File: src/rtl/knn_ctrl_if.sv
// Host and stage handshake bundle for the KNN job sequencer.
// The master side drives requests and stage responses; the slave side is the controller.
interface knn_ctrl_if #(
    parameter int TYPE_W = 3
);
    logic              start;
    logic              abort;
    logic              busy;
    logic              start_calc;
    logic              done_calc;
    logic              valid_sort;
    logic              start_vote;
    logic              valid_vote;
    logic [TYPE_W-1:0] vote_class;
    logic [TYPE_W-1:0] class_out;
    logic              class_valid;
    logic              error;
    logic [15:0]       cycle_count;

    modport master (
        output start, abort, done_calc, valid_sort, valid_vote, vote_class,
        input  busy, start_calc, start_vote, class_out, class_valid,
        input  error, cycle_count
    );

    modport slave (
        input  start, abort, done_calc, valid_sort, valid_vote, vote_class,
        output busy, start_calc, start_vote, class_out, class_valid,
        output error, cycle_count
    );
endinterface

File: src/rtl/knn_ctrl.sv
// Sequencer for one KNN classification job: calc -> sort -> vote -> result.
// Provides host handshake, per-stage timeout, sticky error and job latency.
module knn_ctrl #(
    parameter int L       = 5,
    parameter int TYPE_W  = 3,
    parameter int TIMEOUT = 1024
) (
    input logic      clk,
    input logic      rst,
    knn_ctrl_if.slave bus
);
    if (TIMEOUT < 2 || L < 1) begin : g_bad_param
        $error("knn_ctrl: TIMEOUT must be >= 2 and L >= 1");
    end

    localparam int TW = $clog2(TIMEOUT);
    localparam logic [TW-1:0] TO_LAST = TW'(TIMEOUT - 1);

    typedef enum logic [2:0] {
        S_IDLE,
        S_CALC,
        S_SORT,
        S_VOTE,
        S_DONE
    } state_t;

    state_t        state;
    state_t        nxt;
    state_t        adv;
    logic [TW-1:0] timer;
    logic [15:0]   lat;
    logic [15:0]   lat_inc;
    logic          vs_q;
    logic          ev;
    logic          in_stage;
    logic          accept;
    logic          tmo;

    assign in_stage = (state == S_CALC) || (state == S_SORT) ||
                      (state == S_VOTE);
    assign lat_inc  = (lat == 16'hFFFF) ? lat : lat + 16'd1;

    always_comb begin
        nxt    = state;
        adv    = state;
        ev     = 1'b0;
        accept = 1'b0;
        tmo    = 1'b0;
        unique case (state)
            S_IDLE: begin
                if (bus.start && !bus.abort) begin
                    nxt    = S_CALC;
                    accept = 1'b1;
                end
            end
            S_CALC: begin
                ev  = bus.done_calc;
                adv = S_SORT;
            end
            S_SORT: begin
                ev  = bus.valid_sort && !vs_q;
                adv = S_VOTE;
            end
            S_VOTE: begin
                ev  = bus.valid_vote;
                adv = S_DONE;
            end
            S_DONE:  nxt = S_IDLE;
            default: nxt = S_IDLE;
        endcase
        // completion in the timeout cycle still advances normally
        if (in_stage) begin
            if (ev) begin
                nxt = adv;
            end else if (timer == TO_LAST) begin
                nxt = S_IDLE;
                tmo = 1'b1;
            end
        end
        if (bus.abort && state != S_IDLE) begin
            nxt = S_IDLE;
            tmo = 1'b0;
        end
    end

    always_ff @(posedge clk) begin
        if (rst) begin
            state <= S_IDLE;
        end else begin
            state <= nxt;
        end
    end

    always_ff @(posedge clk) begin
        if (rst) begin
            timer <= '0;
            lat   <= '0;
            vs_q  <= 1'b0;
        end else begin
            vs_q <= bus.valid_sort;
            if (in_stage && nxt == state) begin
                timer <= timer + 1'b1;
            end else begin
                timer <= '0;
            end
            if (accept) begin
                lat <= '0;
            end else if (in_stage) begin
                lat <= lat_inc;
            end
        end
    end

    always_ff @(posedge clk) begin
        if (rst) begin
            bus.busy        <= 1'b0;
            bus.start_calc  <= 1'b0;
            bus.start_vote  <= 1'b0;
            bus.class_valid <= 1'b0;
            bus.error       <= 1'b0;
            bus.class_out   <= '0;
            bus.cycle_count <= '0;
        end else begin
            bus.busy        <= (nxt != S_IDLE);
            bus.start_calc  <= accept;
            bus.start_vote  <= (state == S_SORT) && (nxt == S_VOTE);
            bus.class_valid <= (state == S_VOTE) && (nxt == S_DONE);
            if (accept) begin
                bus.error <= 1'b0;
            end else if (tmo) begin
                bus.error <= 1'b1;
            end
            if (state == S_VOTE && nxt == S_DONE) begin
                bus.class_out   <= bus.vote_class;
                bus.cycle_count <= lat_inc;
            end
        end
    end
endmodule

File: src/flat_wrapper.sv
// flat-port wrapper written by rule: the top's interface ports become plain ports
module knn_ctrl_flat 
#(
    parameter int L       = 5,
    parameter int TYPE_W  = 3,
    parameter int TIMEOUT = 1024
)
  (clk, rst, bus_start, bus_abort, bus_done_calc, bus_valid_sort, bus_valid_vote, bus_vote_class, bus_busy, bus_start_calc, bus_start_vote, bus_class_out, bus_class_valid, bus_error, bus_cycle_count);
  knn_ctrl_if #(.TYPE_W(TYPE_W)) bus_i ();
  input logic clk;
  input logic rst;
  input wire logic [$bits(bus_i.start)-1:0] bus_start;
  input wire logic [$bits(bus_i.abort)-1:0] bus_abort;
  input wire logic [$bits(bus_i.done_calc)-1:0] bus_done_calc;
  input wire logic [$bits(bus_i.valid_sort)-1:0] bus_valid_sort;
  input wire logic [$bits(bus_i.valid_vote)-1:0] bus_valid_vote;
  input wire logic [$bits(bus_i.vote_class)-1:0] bus_vote_class;
  output wire logic [$bits(bus_i.busy)-1:0] bus_busy;
  output wire logic [$bits(bus_i.start_calc)-1:0] bus_start_calc;
  output wire logic [$bits(bus_i.start_vote)-1:0] bus_start_vote;
  output wire logic [$bits(bus_i.class_out)-1:0] bus_class_out;
  output wire logic [$bits(bus_i.class_valid)-1:0] bus_class_valid;
  output wire logic [$bits(bus_i.error)-1:0] bus_error;
  output wire logic [$bits(bus_i.cycle_count)-1:0] bus_cycle_count;
  assign bus_i.start = bus_start;
  assign bus_i.abort = bus_abort;
  assign bus_i.done_calc = bus_done_calc;
  assign bus_i.valid_sort = bus_valid_sort;
  assign bus_i.valid_vote = bus_valid_vote;
  assign bus_i.vote_class = bus_vote_class;
  assign bus_busy = bus_i.busy;
  assign bus_start_calc = bus_i.start_calc;
  assign bus_start_vote = bus_i.start_vote;
  assign bus_class_out = bus_i.class_out;
  assign bus_class_valid = bus_i.class_valid;
  assign bus_error = bus_i.error;
  assign bus_cycle_count = bus_i.cycle_count;
  knn_ctrl #(.L(L), .TYPE_W(TYPE_W), .TIMEOUT(TIMEOUT)) u_core (.clk(clk), .rst(rst), .bus(bus_i));
endmodule
File: config.mk
export PLATFORM = asap7
export DESIGN_NAME = knn_ctrl_flat
export DESIGN_NICKNAME = d
export VERILOG_FILES = /design/src/rtl/knn_ctrl_if.sv /design/src/rtl/knn_ctrl.sv /design/src/flat_wrapper.sv
export SDC_FILE = /design/constraint.sdc
export NUM_CORES = 1
export LEC_CHECK = 0
export ABC_AREA = 1
export BUFFER_PORTS_ARGS = -buffer_cell BUFx2_ASAP7_75t_R
export CAP_MARGIN = 20
export CORE_UTILIZATION = 35
export CORNER = WC
export DETAILED_ROUTE_END_ITERATION = 8
export REMOVE_ABC_BUFFERS = 1
export SYNTH_ARGS = -nofsm -noshare
export SYNTH_HDL_FRONTEND = slang
export SYNTH_SLANG_ARGS = --single-unit
File: constraint.sdc
# times in ps, capacitances in fF
create_clock -name clk -period 410 [get_ports clk]
set_clock_uncertainty 10 [all_clocks]
set_input_delay 82 -clock clk [delete_from_list [all_inputs] [get_ports clk]]
set_output_delay 82 -clock clk [all_outputs]
set_load 10 [all_outputs]
== Yosys cells after proc, flatten, opt, wreduce, memory -nomap -nowiden ==
Cells that the tools add are included.
Cells by class
  add/sub/neg operators: 2
  multipliers: 0
  div/mod/pow operators: 0
  $lt $le $gt $ge: 0
  eq/ne operators: 8
  shift-type cells: 0
  mux-type cells: 15
  bitwise gates (word level): 1
  reduce and logical (&&, ||, !) cells: 16
Operators with widths (number)
  $add A16 B1 Y16 const B: 1
  $eq A16 B16 Y1 const B: 1
  $mux W16: 1
  $mux W3: 5
  $add A10 B1 Y10 const B: 1
  $eq A10 B10 Y1 const B: 1
  $eq A3 B2 Y1 const B: 3
  $pmux W3 S3: 1
  $logic_and A1 B1 Y1: 6
  $mux W1: 6
  $pmux W3 S2: 1
  $reduce_bool A3 Y1: 2
  $reduce_or A2 Y1: 2
  $eq A3 B1 Y1 const B: 1
  $eq A3 B3 Y1: 1
  $eq A3 B3 Y1 const B: 1
  $logic_not A3 Y1: 1
  $pmux W1 S3: 1
  $reduce_or A3 Y1: 1
  $logic_not A1 Y1: 2
  $logic_or A1 B1 Y1: 2
  $not A1 Y1: 1
Word-level totals
  register bits after elaboration: 54
  bits in latches: 0
  memory bits (writable): 0
  memory bits (read-only): 0
  input bits: 10
  output and inout port bits: 24
  logic and storage cells: 53
  memories: 0

== Depth between registers and ports, before layout ==
Gate-level depths: netlist of run 1.
  depth in word-level cells: 12
  depth in mapped cells: 11
  depth with buffers taken out: 10

== Worst setup path after synthesis of run 1 ==
No wires, ideal clock.
  kind: reg-to-reg
  start point: register u_core.state[2]
  end point: register u_core.timer[0]
  library setup time: 29.8 ps
  arrival time: 451.2 ps
  required time: 370.2 ps
  setup slack: -81.0 ps
  cell stages (with the launch flop): 12
  buffers on the path: 2
  period minus slack after synthesis: 491.0 ps
  path through: DFFHQNx1 -> INVx5 -> NOR2x2 -> INVx1 -> NAND2x1 -> BUFx3 -> AND3x4 -> OAI21x1 -> NOR2x1 -> OAI21x1 -> BUFx6f -> NOR3x1
Between the ends
  word-level cells in the longest chain between the ends: 11
  elaborated cells between the ends (all ways): 21
  classes of those cells: eq/ne (4); mux (8); bitwise (1); reduce/logical (8)
Ends and longest elaborated chain
  from (decl): line knn_ctrl.sv:27  | state_t state;
  from (signal assigned): line knn_ctrl.sv:90  | state <= nxt;
  $eq A3 B2 Y1 (tied with other cells): line knn_ctrl.sv:40, knn_ctrl.sv:49
  $reduce_or A3 Y1 (no line)
  $pmux W3 S2: line knn_ctrl.sv:49  | unique case (state)
  $mux W3: line knn_ctrl.sv:75  | end else if (timer == TO_LAST) begin
  $mux W3: line knn_ctrl.sv:73  | if (ev) begin
  $mux W3: line knn_ctrl.sv:72  | if (in_stage) begin
  $mux W3: line knn_ctrl.sv:80  | if (bus.abort && state != S_IDLE) begin
  $eq A3 B3 Y1: line knn_ctrl.sv:101  | if (in_stage && nxt == state) begin
  $logic_and A1 B1 Y1 (*): line knn_ctrl.sv:101
  $not A1 Y1 (no line) (*)
  $reduce_or A2 Y1 (no line) (*)
  to (signal assigned): line knn_ctrl.sv:102  | timer <= timer + 1'b1;
  to (decl): line knn_ctrl.sv:30  | logic [TW-1:0] timer;
Every way passes the cells marked *; elsewhere a longest branch is shown, timed or not.
A chain may end at the register's enable or synchronous reset.

== Final worst setup path of run 1 ==
  start point: register u_core.state[2]
  end point: register u_core.timer[4]
The elaborated chain is that of the path after synthesis.

==> results list, run 1 <==
* Critical path data arrival time: 497 ps
- Across every metal layer, demand over resource in global routing totals 5.55%.
- First-pass GRT wire length: 1.12 mm
- The analysis attributes to cell leakage a power of 703 nW.
- Half-perimeter wire length after placement: 503 microns
- Die Ht: 12.5 microns
* Number of core rows: 38
- Of the available clock period, the critical path in the final layout requires 108%.
- The worst hold path belongs to the class primary input to register.
- Entering global routing, the biggest net connects 17 pins.
* TritonCTS clock tree: done
- The final layout contains routed wiring with a total length of 677 microns.
* Clock latency of the later-clocked register in the worst-skew pair: 88 ps
- After detailed routing, the number of remaining DRC violations is 0.
* Final worst-path setup slack: -31.6 ps
- Remaining max-slew budget at the tightest pin: 71.3%
- Number of buffer cells added on primary ports: 33
* Crit path capture type: register
- Dividing the synthesized area by the synthesized cell count gives 0.135 sq um.
* Via count of the first global-routing pass: 2,582
- The detailed router finished its first iteration with 20 violations.
- Antenna Violating Nets Remaining: 0
- The routed design could run at a clock period as short as 442 ps.
- The critical path is of the register to register type.
* Placed standard-cell area: 47.1 sq um
- Number of sinks on the clock net: 53
* Placement-stage worst setup slack: -30.7 ps
- Power density of the placed cells: 4080 nW/um^2
- Final setup vio count: 27
- STA classifies the critical path startpoint as a register.
- Detail-routed net length per standard cell: 1.43 microns
- Setup slack of the worst register-to-register path: -32 ps
- Total grt overflow: 0
- The flow ran to the end, but the final reports show violations.
* Number of hold violations in the final report: 0
- Before antenna repair, the detailed router went through 3 iterations.
- Cell Count Post-Placement: 445
* Area enclosed by the die boundary: 156 sq um
- Number of nets in the layout: 406
* Count of H-tree levels built during CTS: 2
* Worst-path clk slew: 69 ps
- For this run, the register share of the synthesized area comes to 40.2%.
- Routability-driven placement finished with a final weighted congestion of 0.501.
* Die extent in x: 12.5 microns
- Ys Warns: 1
- In the layout the commonest cells are BUFx2_ASAP7_75t_R (94), DFFHQNx1_ASAP7_75t_R (53), INVx1_ASAP7_75t_R (46).
- The detailed router placed 2,607 vias in this run.
- Clock tree synthesis inserted a total of 5 buffers.
- Number of ports placed on the die boundary: 34
- For this run, the top clock speed supported by timing is 2260 MHz.
- Fin Hold WS: 26.7 ps
- Root buffer cell: BUFx2_ASAP7_75t_R
- Post-synth design cell area: 38.4 sq um
- Setup repair after global routing could not meet its margin everywhere.
* Max-slew violation total from the final report: 0
* Maximum ir drop on the vdd rail: 0.00190 V
- Count of different cell masters after synthesis: 28
- At the pin with the least slew margin, the transition time is 91.9 ps.
* Cell area after layout: 50.3 sq um
* Number of vias per cell: 5.52
- Area added between synthesis and finish: 30.9%
- Total inserted antenna cells: 0
- Number of flip-flops and latches in the synthesized netlist: 53
- Fraction of final layout cells with drive strength greater than 1: 40.9%
* Gate count of the mapped netlist: 285
* Final instance count without filler cells: 472
- # fillers: 560
* Crit path max fanout: 5
- Starting Density: 35.9%
- Leaving out fill and tap cells, the most frequent cell in the layout is BUFx2_ASAP7_75t_R.
* Max-cap check violation count: 0
- Violated checks: negative setup slack
- Counting along the longest clock path gives a buffer depth of 2.
- Core area: 107 sq um
* Req. time, crit path: 465 ps
## worst max-delay path, stage by stage, from the launching register on
cell,delay (ps)
DFFHQNx1_ASAP7_75t_R,125
NAND2x1_ASAP7_75t_R,34
NOR2x1_ASAP7_75t_R,26
NAND2x1_ASAP7_75t_R,32
INVx1_ASAP7_75t_R,26
NOR2x2_ASAP7_75t_R,26
OAI21x1_ASAP7_75t_R,22
AOI21x1_ASAP7_75t_R,32
XOR2x2_ASAP7_75t_R,65
NOR3x1_ASAP7_75t_R,22
## Yosys cell counts, drive strengths merged
| cell type | count | area [sq um] |
|---|---|---|
| NAND2 | 19 | 1.72 |
| AND2 | 9 | 0.787 |
| AOI21 | 27 | 3.15 |
| INV | 51 | 2.29 |
| AO22 | 4 | 0.525 |
| NOR2 | 20 | 1.92 |
| DFFHQN | 53 | 15.5 |
| NOR3 | 12 | 1.92 |
| NAND3 | 5 | 0.802 |
| AND3 | 4 | 0.467 |
| OAI21 | 15 | 1.75 |
| OA21 | 3 | 0.306 |
| AND4 | 1 | 0.117 |
| XNOR2 | 8 | 1.28 |
| OAI22 | 9 | 1.31 |
| OR3 | 6 | 0.525 |
| AOI211 | 1 | 0.175 |
| AO21 | 21 | 1.84 |
| AND5 | 1 | 0.117 |
| XOR2 | 7 | 1.12 |
| OR2 | 2 | 0.175 |
| BUF | 7 | 0.671 |
## power breakdown
| part | internal (W) | total (W) | switching [W] |
|---|---|---|---|
| clock | 0.0000188 | 0.0000558 | 0.0000369 |
| sequential | 0.000122 | 0.000124 | 0.00000110 |
| combinational | 0.0000112 | 0.0000258 | 0.0000141 |
## timing repair
item,in CTS,in global routing
setup buffers,4,10
hold buffers,0,4
hold endpoints to repair,0,4
endpoints found under the setup margin,36,43
resized for setup,11,24
pin swaps,3,10
gates cloned,1,2
## cells by family (layout without fill, tap and decap cells)
kind of cell           Yosys count  in the layout  share of synthesized area (%)
AND/OR/NAND/NOR                 79             79                           22.3
AO/OA/AOI/OAI                   80             80                           23.6
XOR/XNOR                        15             16                           6.26
buffers and inverters           58            168                           7.70
flip-flops                      53             53                           40.2
## final timing paths
path	startpoint	endpoint	cells after the start
max	u_core.state[2]	u_core.timer[4]	9
min	rst	u_core.state[1]	2
max reg2reg	u_core.state[2]	u_core.timer[4]	9
min reg2reg	u_core.bus.cycle_count[11]	u_core.bus.cycle_count[11]	1
## routing by layer
metal | global-route usage (%) | up-vias | wire length (microns)
M3 | 11.5 | 74 | 342
M4 | 1.81 | 23 | 41
M7 | 0 | - | 0
M5 | 1.68 | 0 | 20
M1 | - | 1144 | -
M2 | 12.0 | 1366 | 273
M6 | 0 | 0 | 0
## sequential cells by signal, summed over array words and instances, names as in the netlist
name / flops
u_core.bus.error: 1
u_core.bus.start_vote: 1
u_core.vs_q: 1
u_core.state: 3
u_core.timer: 10
u_core.bus.start_calc: 1
u_core.bus.class_out: 3
u_core.bus.busy: 1
u_core.lat: 16
u_core.bus.cycle_count: 16
## stage by stage
| step | setup TNS, ps | utilization [%] | total power, W |
|---|---|---|---|
| after floorplan | -5752 | - | 0.000144 |
| after global placement | -230 | 44.1 | 0.000152 |
| after detailed placement | -327 | 44.1 | 0.000152 |
| after CTS | -466 | 45.4 | 0.000206 |
| after global routing | -1060 | 47.1 | 0.000212 |
| final | -403 | 47.1 | 0.000205 |
## cell type report
type | count | area [sq um] | share of cell area (%)
Multi-Input combinational cell | 175 | 20.5 | 40.8
Clock inverter | 1 | 0.0729 | 0.145
Tap cell | 76 | 2.22 | 4.40
Sequential cell | 53 | 15.5 | 30.7
Timing Repair Buffer | 110 | 9.08 | 18.1
Inverter | 51 | 2.38 | 4.72
Clock buffer | 6 | 0.569 | 1.13
No activity file was read; power rests on OpenSTA's default activity.
==> run 2, diff against run 1 <==
Settings changed: BUFFER_PORTS_ARGS -buffer_cell BUFx2_ASAP7_75t_R to unset, CORE_ASPECT_RATIO set to 0.7, DONT_BUFFER_PORTS set to 1.
==> results list, run 2 (synthesized netlist as in run 1, its figures left out) <==
- The final number of hold-violating endpoints was 0 (unchanged).
- The die area was 156 sq um (+0.44%).
- The number of port buffers came to 0 (-100%).
- The insertion delay of the later-clocked pin in the worst-skew pair came to 84 ps (-4 ps).
* Area added between synthesis and finish: 21.5%
- The final reports fail on negative setup slack.
- The number of sinks driven by the clock tree came to 53 (unchanged).
* Wire length reported by the detailed router: 685 microns (+1.2%)
* Placed standard-cell area: 44.3 sq um (-6.0%)
* Tcrit/Tclk final: 106% (-1.9 points)
- Cell area after layout: 46.7 sq um (-7.2%)
* Detail-routed net length per standard cell: 1.63 microns (+14%)
- The fill cell total of the finished layout is 524 (-6.4%).
- The final count of pins violating max slew is 0 (unchanged).
- In this run the critical register-to-register path is captured at u_core.timer[6].
- Leakage power: 617 nW (-12%)
- Number of ports placed on the die boundary: 34 (unchanged)
* Final worst-path setup slack: -24.0 ps (+7.65 ps)
- The total global routing overflow came to 0 (unchanged).
- The power per cell area came to 4380 nW/um^2 (+7.5%).
- Fraction of final layout cells with drive strength greater than 1: 34.1% (-6.8 points)
* Final instance count without filler cells: 419 (-11%)
* Kind of critical path: register to register
- Outcome: complete, but fails checks
- Top library cells by usage in the layout, fill and taps aside: BUFx2_ASAP7_75t_R (53), DFFHQNx1_ASAP7_75t_R (53), INVx1_ASAP7_75t_R (47)
- The pin count of the biggest net entering global routing was 17 (unchanged).
- Number of cells on the worst hold path: 2 (unchanged)
* Req. time, crit path: 479 ps (+14 ps)
* Starting Density: 35.7% (-0.28 points)
- For hold timing, the worst endpoint is u_core.bus.class_out[2].
- Cell Count Post-Placement: 397 (-11%)
- Setup slack of the worst register-to-register path: -24 ps (+8 ps)
- Number of detailed-route iterations in the first pass: 2 (-1)
- The via count of the first global-routing pass was 2,321 (-10%).
- Root buffer cell: BUFx4_ASAP7_75t_R
- The critical path data arrival time came to 503 ps (+6 ps).
* Start point of the worst hold path: bus_vote_class[2]
- The total half-perimeter wirelength after legalization and detailed placement came to 507 microns (+0.70%).
* Critical R2R Launch: u_core.state[0]
* Class of the tightest hold or removal check: primary input to register
- Max-cap check violation count: 0 (unchanged)
* Initial detailed-routing violation count: 51 (+160%)
- Total inserted antenna cells: 0 (unchanged)
- Crit path max fanout: 5 (unchanged)
- The placer's final routability congestion estimate is 0.535 (+6.8%).
- The number of remaining DRC errors came to 0 (unchanged).
* Fmax: 2300 MHz (+1.8%)
- Global-route usage over all layers: 5.69% (+0.14 points)
- Core area: 108 sq um (+0.79%)
- Category of the worst setup path launch point: register
- The residual antenna-violating net count after detailed routing is 0 (unchanged).
- The H-tree depth was 2 (unchanged).
- Worst Max-Slew Pin Slew: 167 ps (+74.9 ps)
* Final core utilization: 43.3% (-3.7 points)
- The vertical die dimension was 10.8 microns (-14%).
- Num CTS Buffers: 5 (unchanged)
- The clock transition at the registers of the reported paths came to 42 ps (-27 ps).
* First-pass GRT wire length: 1.13 mm (+0.98%)
* Number of nets in the layout: 365 (-10%)
* Die extent in x: 14.5 microns (+16%)
* Crit path capture type: register
- Registers with the most flip-flops: u_core.bus.cycle_count: 16 flops, u_core.lat: 16 flops, u_core.timer: 10 flops
- The minimum clock period came to 434 ps (-7.65 ps).
* Depth of the worst register-to-register path: 6 (-3)
- Fin Hold WS: 12.9 ps (-13.8 ps)
- Number of core rows: 32 (-16%)
- The via total after detailed routing is 2,521 (-3.3%).
- The post-placement setup slack was -29.0 ps (+1.68 ps).
- The headroom to the max-slew limit was 47.9% (-23 points).
- Clock tree buffer depth: 2 (unchanged)
- Number of vias per cell: 6.02 (+8.9%)
- Maximum ir drop on the vdd rail: 0.00121 V (-37%)
* TritonCTS clock tree: done
- The final number of setup-violating endpoints is 35 (+30%).
* Setup repair after global routing missed its margin: yes
## run 2: changes by cell type in the layout (fill, tap and decap cells not counted), sizes merged
cell,change
BUF,-40
INV,-1
## run 2: power by group
part / switching, W / internal (W) / total, W
clock network: 0.0000350 / 0.0000227 / 0.0000577
logic: 0.0000135 / 0.00000976 / 0.0000237
registers: 0.00000114 / 0.000122 / 0.000123
total: 0.0000496 / 0.000155 / 0.000205
## run 2: cell type report
cell class,instances,area [sq um],area share [%]
Timing Repair Buffer,69,5.92,12.7
Sequential cell,53,15.5,33.1
Clock buffer,7,0.700,1.50
Inverter,51,2.33,4.99
Multi-Input combinational cell,175,20.4,43.8
Tap cell,64,1.87,4.00
## run 2: per-stage QoR
stage,setup TNS [ps],total power [W]
global route,-946,0.000211
global placement,-565,0.000150
finish,-320,0.000205
CTS,-172,0.000206
floorplan,-5752,0.000144
detailed placement,-647,0.000150
## run 2: how the worst max path moves through the flow
stage                                 end            start  slack, ps  cells after the start
after floorplan           u_core.timer[0]  u_core.state[2]       -205                      8
after global placement    u_core.timer[6]  u_core.state[0]        -27                      9
after detailed placement  u_core.timer[5]  u_core.state[0]        -29                      9
after CTS                 u_core.timer[5]  u_core.state[2]        -19                     10
after global routing      u_core.timer[6]  u_core.state[0]        -44                      9
final                     u_core.timer[6]  u_core.state[0]        -24                      6
## run 2: worst max-delay path, cell delays in order, from the launching register on
cell and delay, ps:
DFFHQNx1_ASAP7_75t_R 113, BUFx2_ASAP7_75t_R 46, BUFx2_ASAP7_75t_R 35, AND5x1_ASAP7_75t_R 71, AOI21x1_ASAP7_75t_R 36, XOR2x2_ASAP7_75t_R 81, NOR3x1_ASAP7_75t_R 35
## run 2: routing by layer
layer  vias to the layer above  track usage, %  routed length [microns]  part of all wire (%)
M2                        1352            15.2                      343                    50
M1                        1062               -                        -                     -
M5                           0            1.46                       16                   2.3
M4                          15            2.23                       60                   8.8
M6                           0               0                        0                     0
M3                          92            9.06                      264                    39
M7                           -               0                        0                     0
## run 2: timing repair
item,in CTS,in global routing
setup buffers,6,1
endpoints found under the hold margin,12,0
hold buffers,5,0
cloned,3,0
endpoints found under the setup margin,36,38
pin swaps,5,3
resized for setup,12,4
==> run 3, diff against run 2 <==
Settings changed: RECOVER_POWER set to 100, SETUP_SLACK_MARGIN set to 40.0.
Clock period 410 ps to 500 ps, I/O delays scaled along.
==> results list, run 3 (synthesized netlist as in run 1, its figures left out) <==
* Crit path capture type: register
- The slew of the pin with the lowest slew margin was 190 ps (+22.9 ps).
- Global-route usage over all layers: 5.30% (-0.39 points)
- The worst hold path cell count is 1 (-1).
- Post-detailed-route DRC marker count: 0 (unchanged)
- The placed cell count came to 352 (-11%).
* # fillers: 514 (-1.9%)
- The flow ran to the end, and the final reports show no timing, DRC or antenna violations.
* Routed M3 length: 253 microns (-4.2%)
* Die Ht: 10.8 microns (unchanged)
- The power per cell area is 3980 nW/um^2 (-9.2%).
* Class of the tightest hold or removal check: primary input to register
* Vias post-DR: 2,348 (-6.9%)
* Via count of the first global-routing pass: 2,236 (-3.7%)
* Tcrit/Tclk final: 91.4% (-14 points)
- The startpoint identified for the worst register-to-register timing path is u_core.state[2].
* Max-cap check violation count: 0 (unchanged)
- The endpoint identified for the worst register-to-register timing path is u_core.timer[5].
* Slowest Stage Delay on Critical Path: 121 ps (+8 ps)
- Final setup vio count: 0 (-100%)
- Critical path data arrival time: 511 ps (+7 ps)
* Total grt overflow: 0 (unchanged)
* Final core utilization: 39.9% (-3.5 points)
- The final-stage net count came to 325 (-11%).
- Num CTS Buffers: 5 (unchanged)
* Number of hold violations in the final report: 0 (unchanged)
- Setup repair after global routing could not meet its margin everywhere.
- Depth of the worst register-to-register path: 10 (+4)
* Pin count of the biggest net entering global routing: 17 (unchanged)
- STA classifies the critical path startpoint as a register.
* Worst-path clk slew: 42 ps (about the same)
* Wire length on M4: 58 microns (-3.3%)
* Number of sinks on the clock net: 53 (unchanged)
- The placer's final routability congestion estimate is 0.519 (-2.9%).
- Total inserted antenna cells: 0 (unchanged)
* Area enclosed by the die boundary: 156 sq um (unchanged)
- The register-to-register setup slack was 43 ps (+67 ps).
* Period minus WS final: 457 ps (+23.2 ps)
- Number of ports placed on the die boundary: 34 (unchanged)
- TritonCTS clock tree: done
- The top fanout value on the critical path is 5 (unchanged).
* Wire length reported by the detailed router: 647 microns (-5.5%)
* Core area: 108 sq um (unchanged)
- The starting density of the core came to 35.7% (unchanged).
- Top library cells by usage in the layout, fill and taps aside: DFFHQNx1_ASAP7_75t_R (52), INVx1_ASAP7_75t_R (48), AOI21x1_ASAP7_75t_R (27)
- The layout cell share with drive strength beyond 1 was 24.4% (-9.7 points).
* Antenna Violating Nets Remaining: 0 (unchanged)
- Registers with the most flip-flops: u_core.bus.cycle_count: 16 flops, u_core.lat: 16 flops, u_core.timer: 10 flops
- The average via count per standard cell is 6.18 (+2.7%).
* Maximum ir drop on the vdd rail: 0.00119 V (-1.6%)
- The H-tree depth came to 2 (unchanged).
- The headroom to the max-slew limit came to 40.7% (-7.1 points).
* Final instance count without filler cells: 380 (-9.3%)
- Initial detailed-routing violation count: 32 (-37%)
* Number of core rows: 32 (unchanged)
- Traced cell by cell, the critical path runs through INVx5 -> NOR2x1 -> NAND2x2 -> BUFx2 -> NAND3x1 -> OAI21x1 -> AOI21x1 -> XOR2x2 -> BUFx6f -> NOR3x1.
* Req. time, crit path: 553 ps (+74 ps)
* Commonest non-fill, non-tap cell in the layout: DFFHQNx1_ASAP7_75t_R
- Area added between synthesis and finish: 11.8%
- In this run the most critical hold path is launched from bus_valid_sort.
- Clock tree buffer depth: 2 (unchanged)
* First-pass GRT wire length: 1.06 mm (-5.8%)
- The worst setup path is of the register to register kind.
* Clock latency of the later-clocked register in the worst-skew pair: 84 ps (about the same)
- The final count of pins violating max slew came to 0 (unchanged).
- Number of buffer cells added on primary ports: 0 (unchanged)
- The die outline width came to 14.5 microns (unchanged).
- Number of detailed-route iterations in the first pass: 4 (+2)
* Slowest stage cell on the critical path: DFFHQNx2_ASAP7_75t_R
- The wire length the detailed router placed on M2 is 320 microns (-6.7%).
* Root buffer cell: BUFx4_ASAP7_75t_R
- Fmax: 2190 MHz (-5.1%)
* Detail-routed net length per standard cell: 1.70 microns (+4.1%)
* Half-perimeter wire length after placement: 473 microns (-6.8%)
- Leakage power: 522 nW (-15%)
- Sink of the worst hold path: u_core.vs_q
-- run 3: area by class of cell --
| cell class | instances | area, sq um | area share [%] |
|---|---|---|---|
| multi-input cells | 174 | 20.0 | 46.6 |
| repair buffers | 30 | 2.45 | 5.70 |
| well taps | 64 | 1.87 | 4.34 |
| clock inverters | 2 | 0.146 | 0.339 |
| inverters | 51 | 2.32 | 5.39 |
| flip-flops and latches | 53 | 15.5 | 36.0 |
| clock buffers | 6 | 0.714 | 1.66 |
-- run 3: worst max-delay path, delay by kind of cell, from the launching register on --
| family | cells | cell delay, ps |
|---|---|---|
| simple gates | 4 | 113 |
| buf+inv | 3 | 91 |
| xor+xnor | 1 | 51 |
| compound gates | 2 | 48 |
| flops | 1 | 121 |
-- run 3: stage by stage --
| step | setup slack (ps) | cell area, sq um | hold slack, ps | power [W] | TNS (ps) |
|---|---|---|---|---|---|
| 6_report | 42.8 | 43.0 | 6.26 | 0.000171 | 0 |
| 5_1_grt | 23.9 | 43.0 | 1.18 | 0.000177 | 0 |
| 4_1_cts | 40.9 | 42.2 | 4.61 | 0.000171 | 0 |
| 3_5_place_dp | -16.7 | 40.4 | 67.4 | 0.000120 | -102 |
| 3_3_place_gp | -4.58 | 40.4 | 66.8 | 0.000120 | -4.58 |
| 2_1_floorplan | -115 | 37.8 | 64.7 | 0.000118 | -2561 |
-- run 3: worst max path at each step --
stage / slack, ps / startpoint / endpoint / cells after the start
4_1_cts: 41 / u_core.state[2] / u_core.timer[5] / 10
5_1_grt: 24 / u_core.state[2] / u_core.bus.cycle_count[4] / 8
3_3_place_gp: -5 / u_core.state[2] / u_core.timer[0] / 9
2_1_floorplan: -115 / u_core.state[2] / u_core.timer[0] / 8
3_5_place_dp: -17 / u_core.state[1] / u_core.timer[0] / 8
6_report: 43 / u_core.state[2] / u_core.timer[5] / 10
-- run 3: per-layer routing --
| metal | part of all wire [%] | vias up | global-route usage (%) |
|---|---|---|---|
| M2 | 49 | 1255 | 13.7 |
| M1 | - | 982 | - |
| M5 | 2.2 | 0 | 1.08 |
| M4 | 9.0 | 21 | 2.59 |
| M6 | 0 | 0 | 0 |
| M7 | 0 | - | 0 |
| M3 | 39 | 90 | 8.62 |
-- run 3: repair_timing --
action                                  in CTS  in global routing
pin swaps                                    4                  4
hold buffers                                 1                  0
setup buffers                               10                  8
endpoints found under the setup margin      14                 29
gates cloned                                 0                  1
resized for setup                            2                  8
endpoints found under the hold margin        2                  0
-- run 3: where the power goes --
part	switching [W]	internal (W)	leakage (nW)
Sequential	0.00000117	0.000100	135
Clock	0.0000307	0.0000221	14.6
Combinational	0.0000102	0.00000630	372
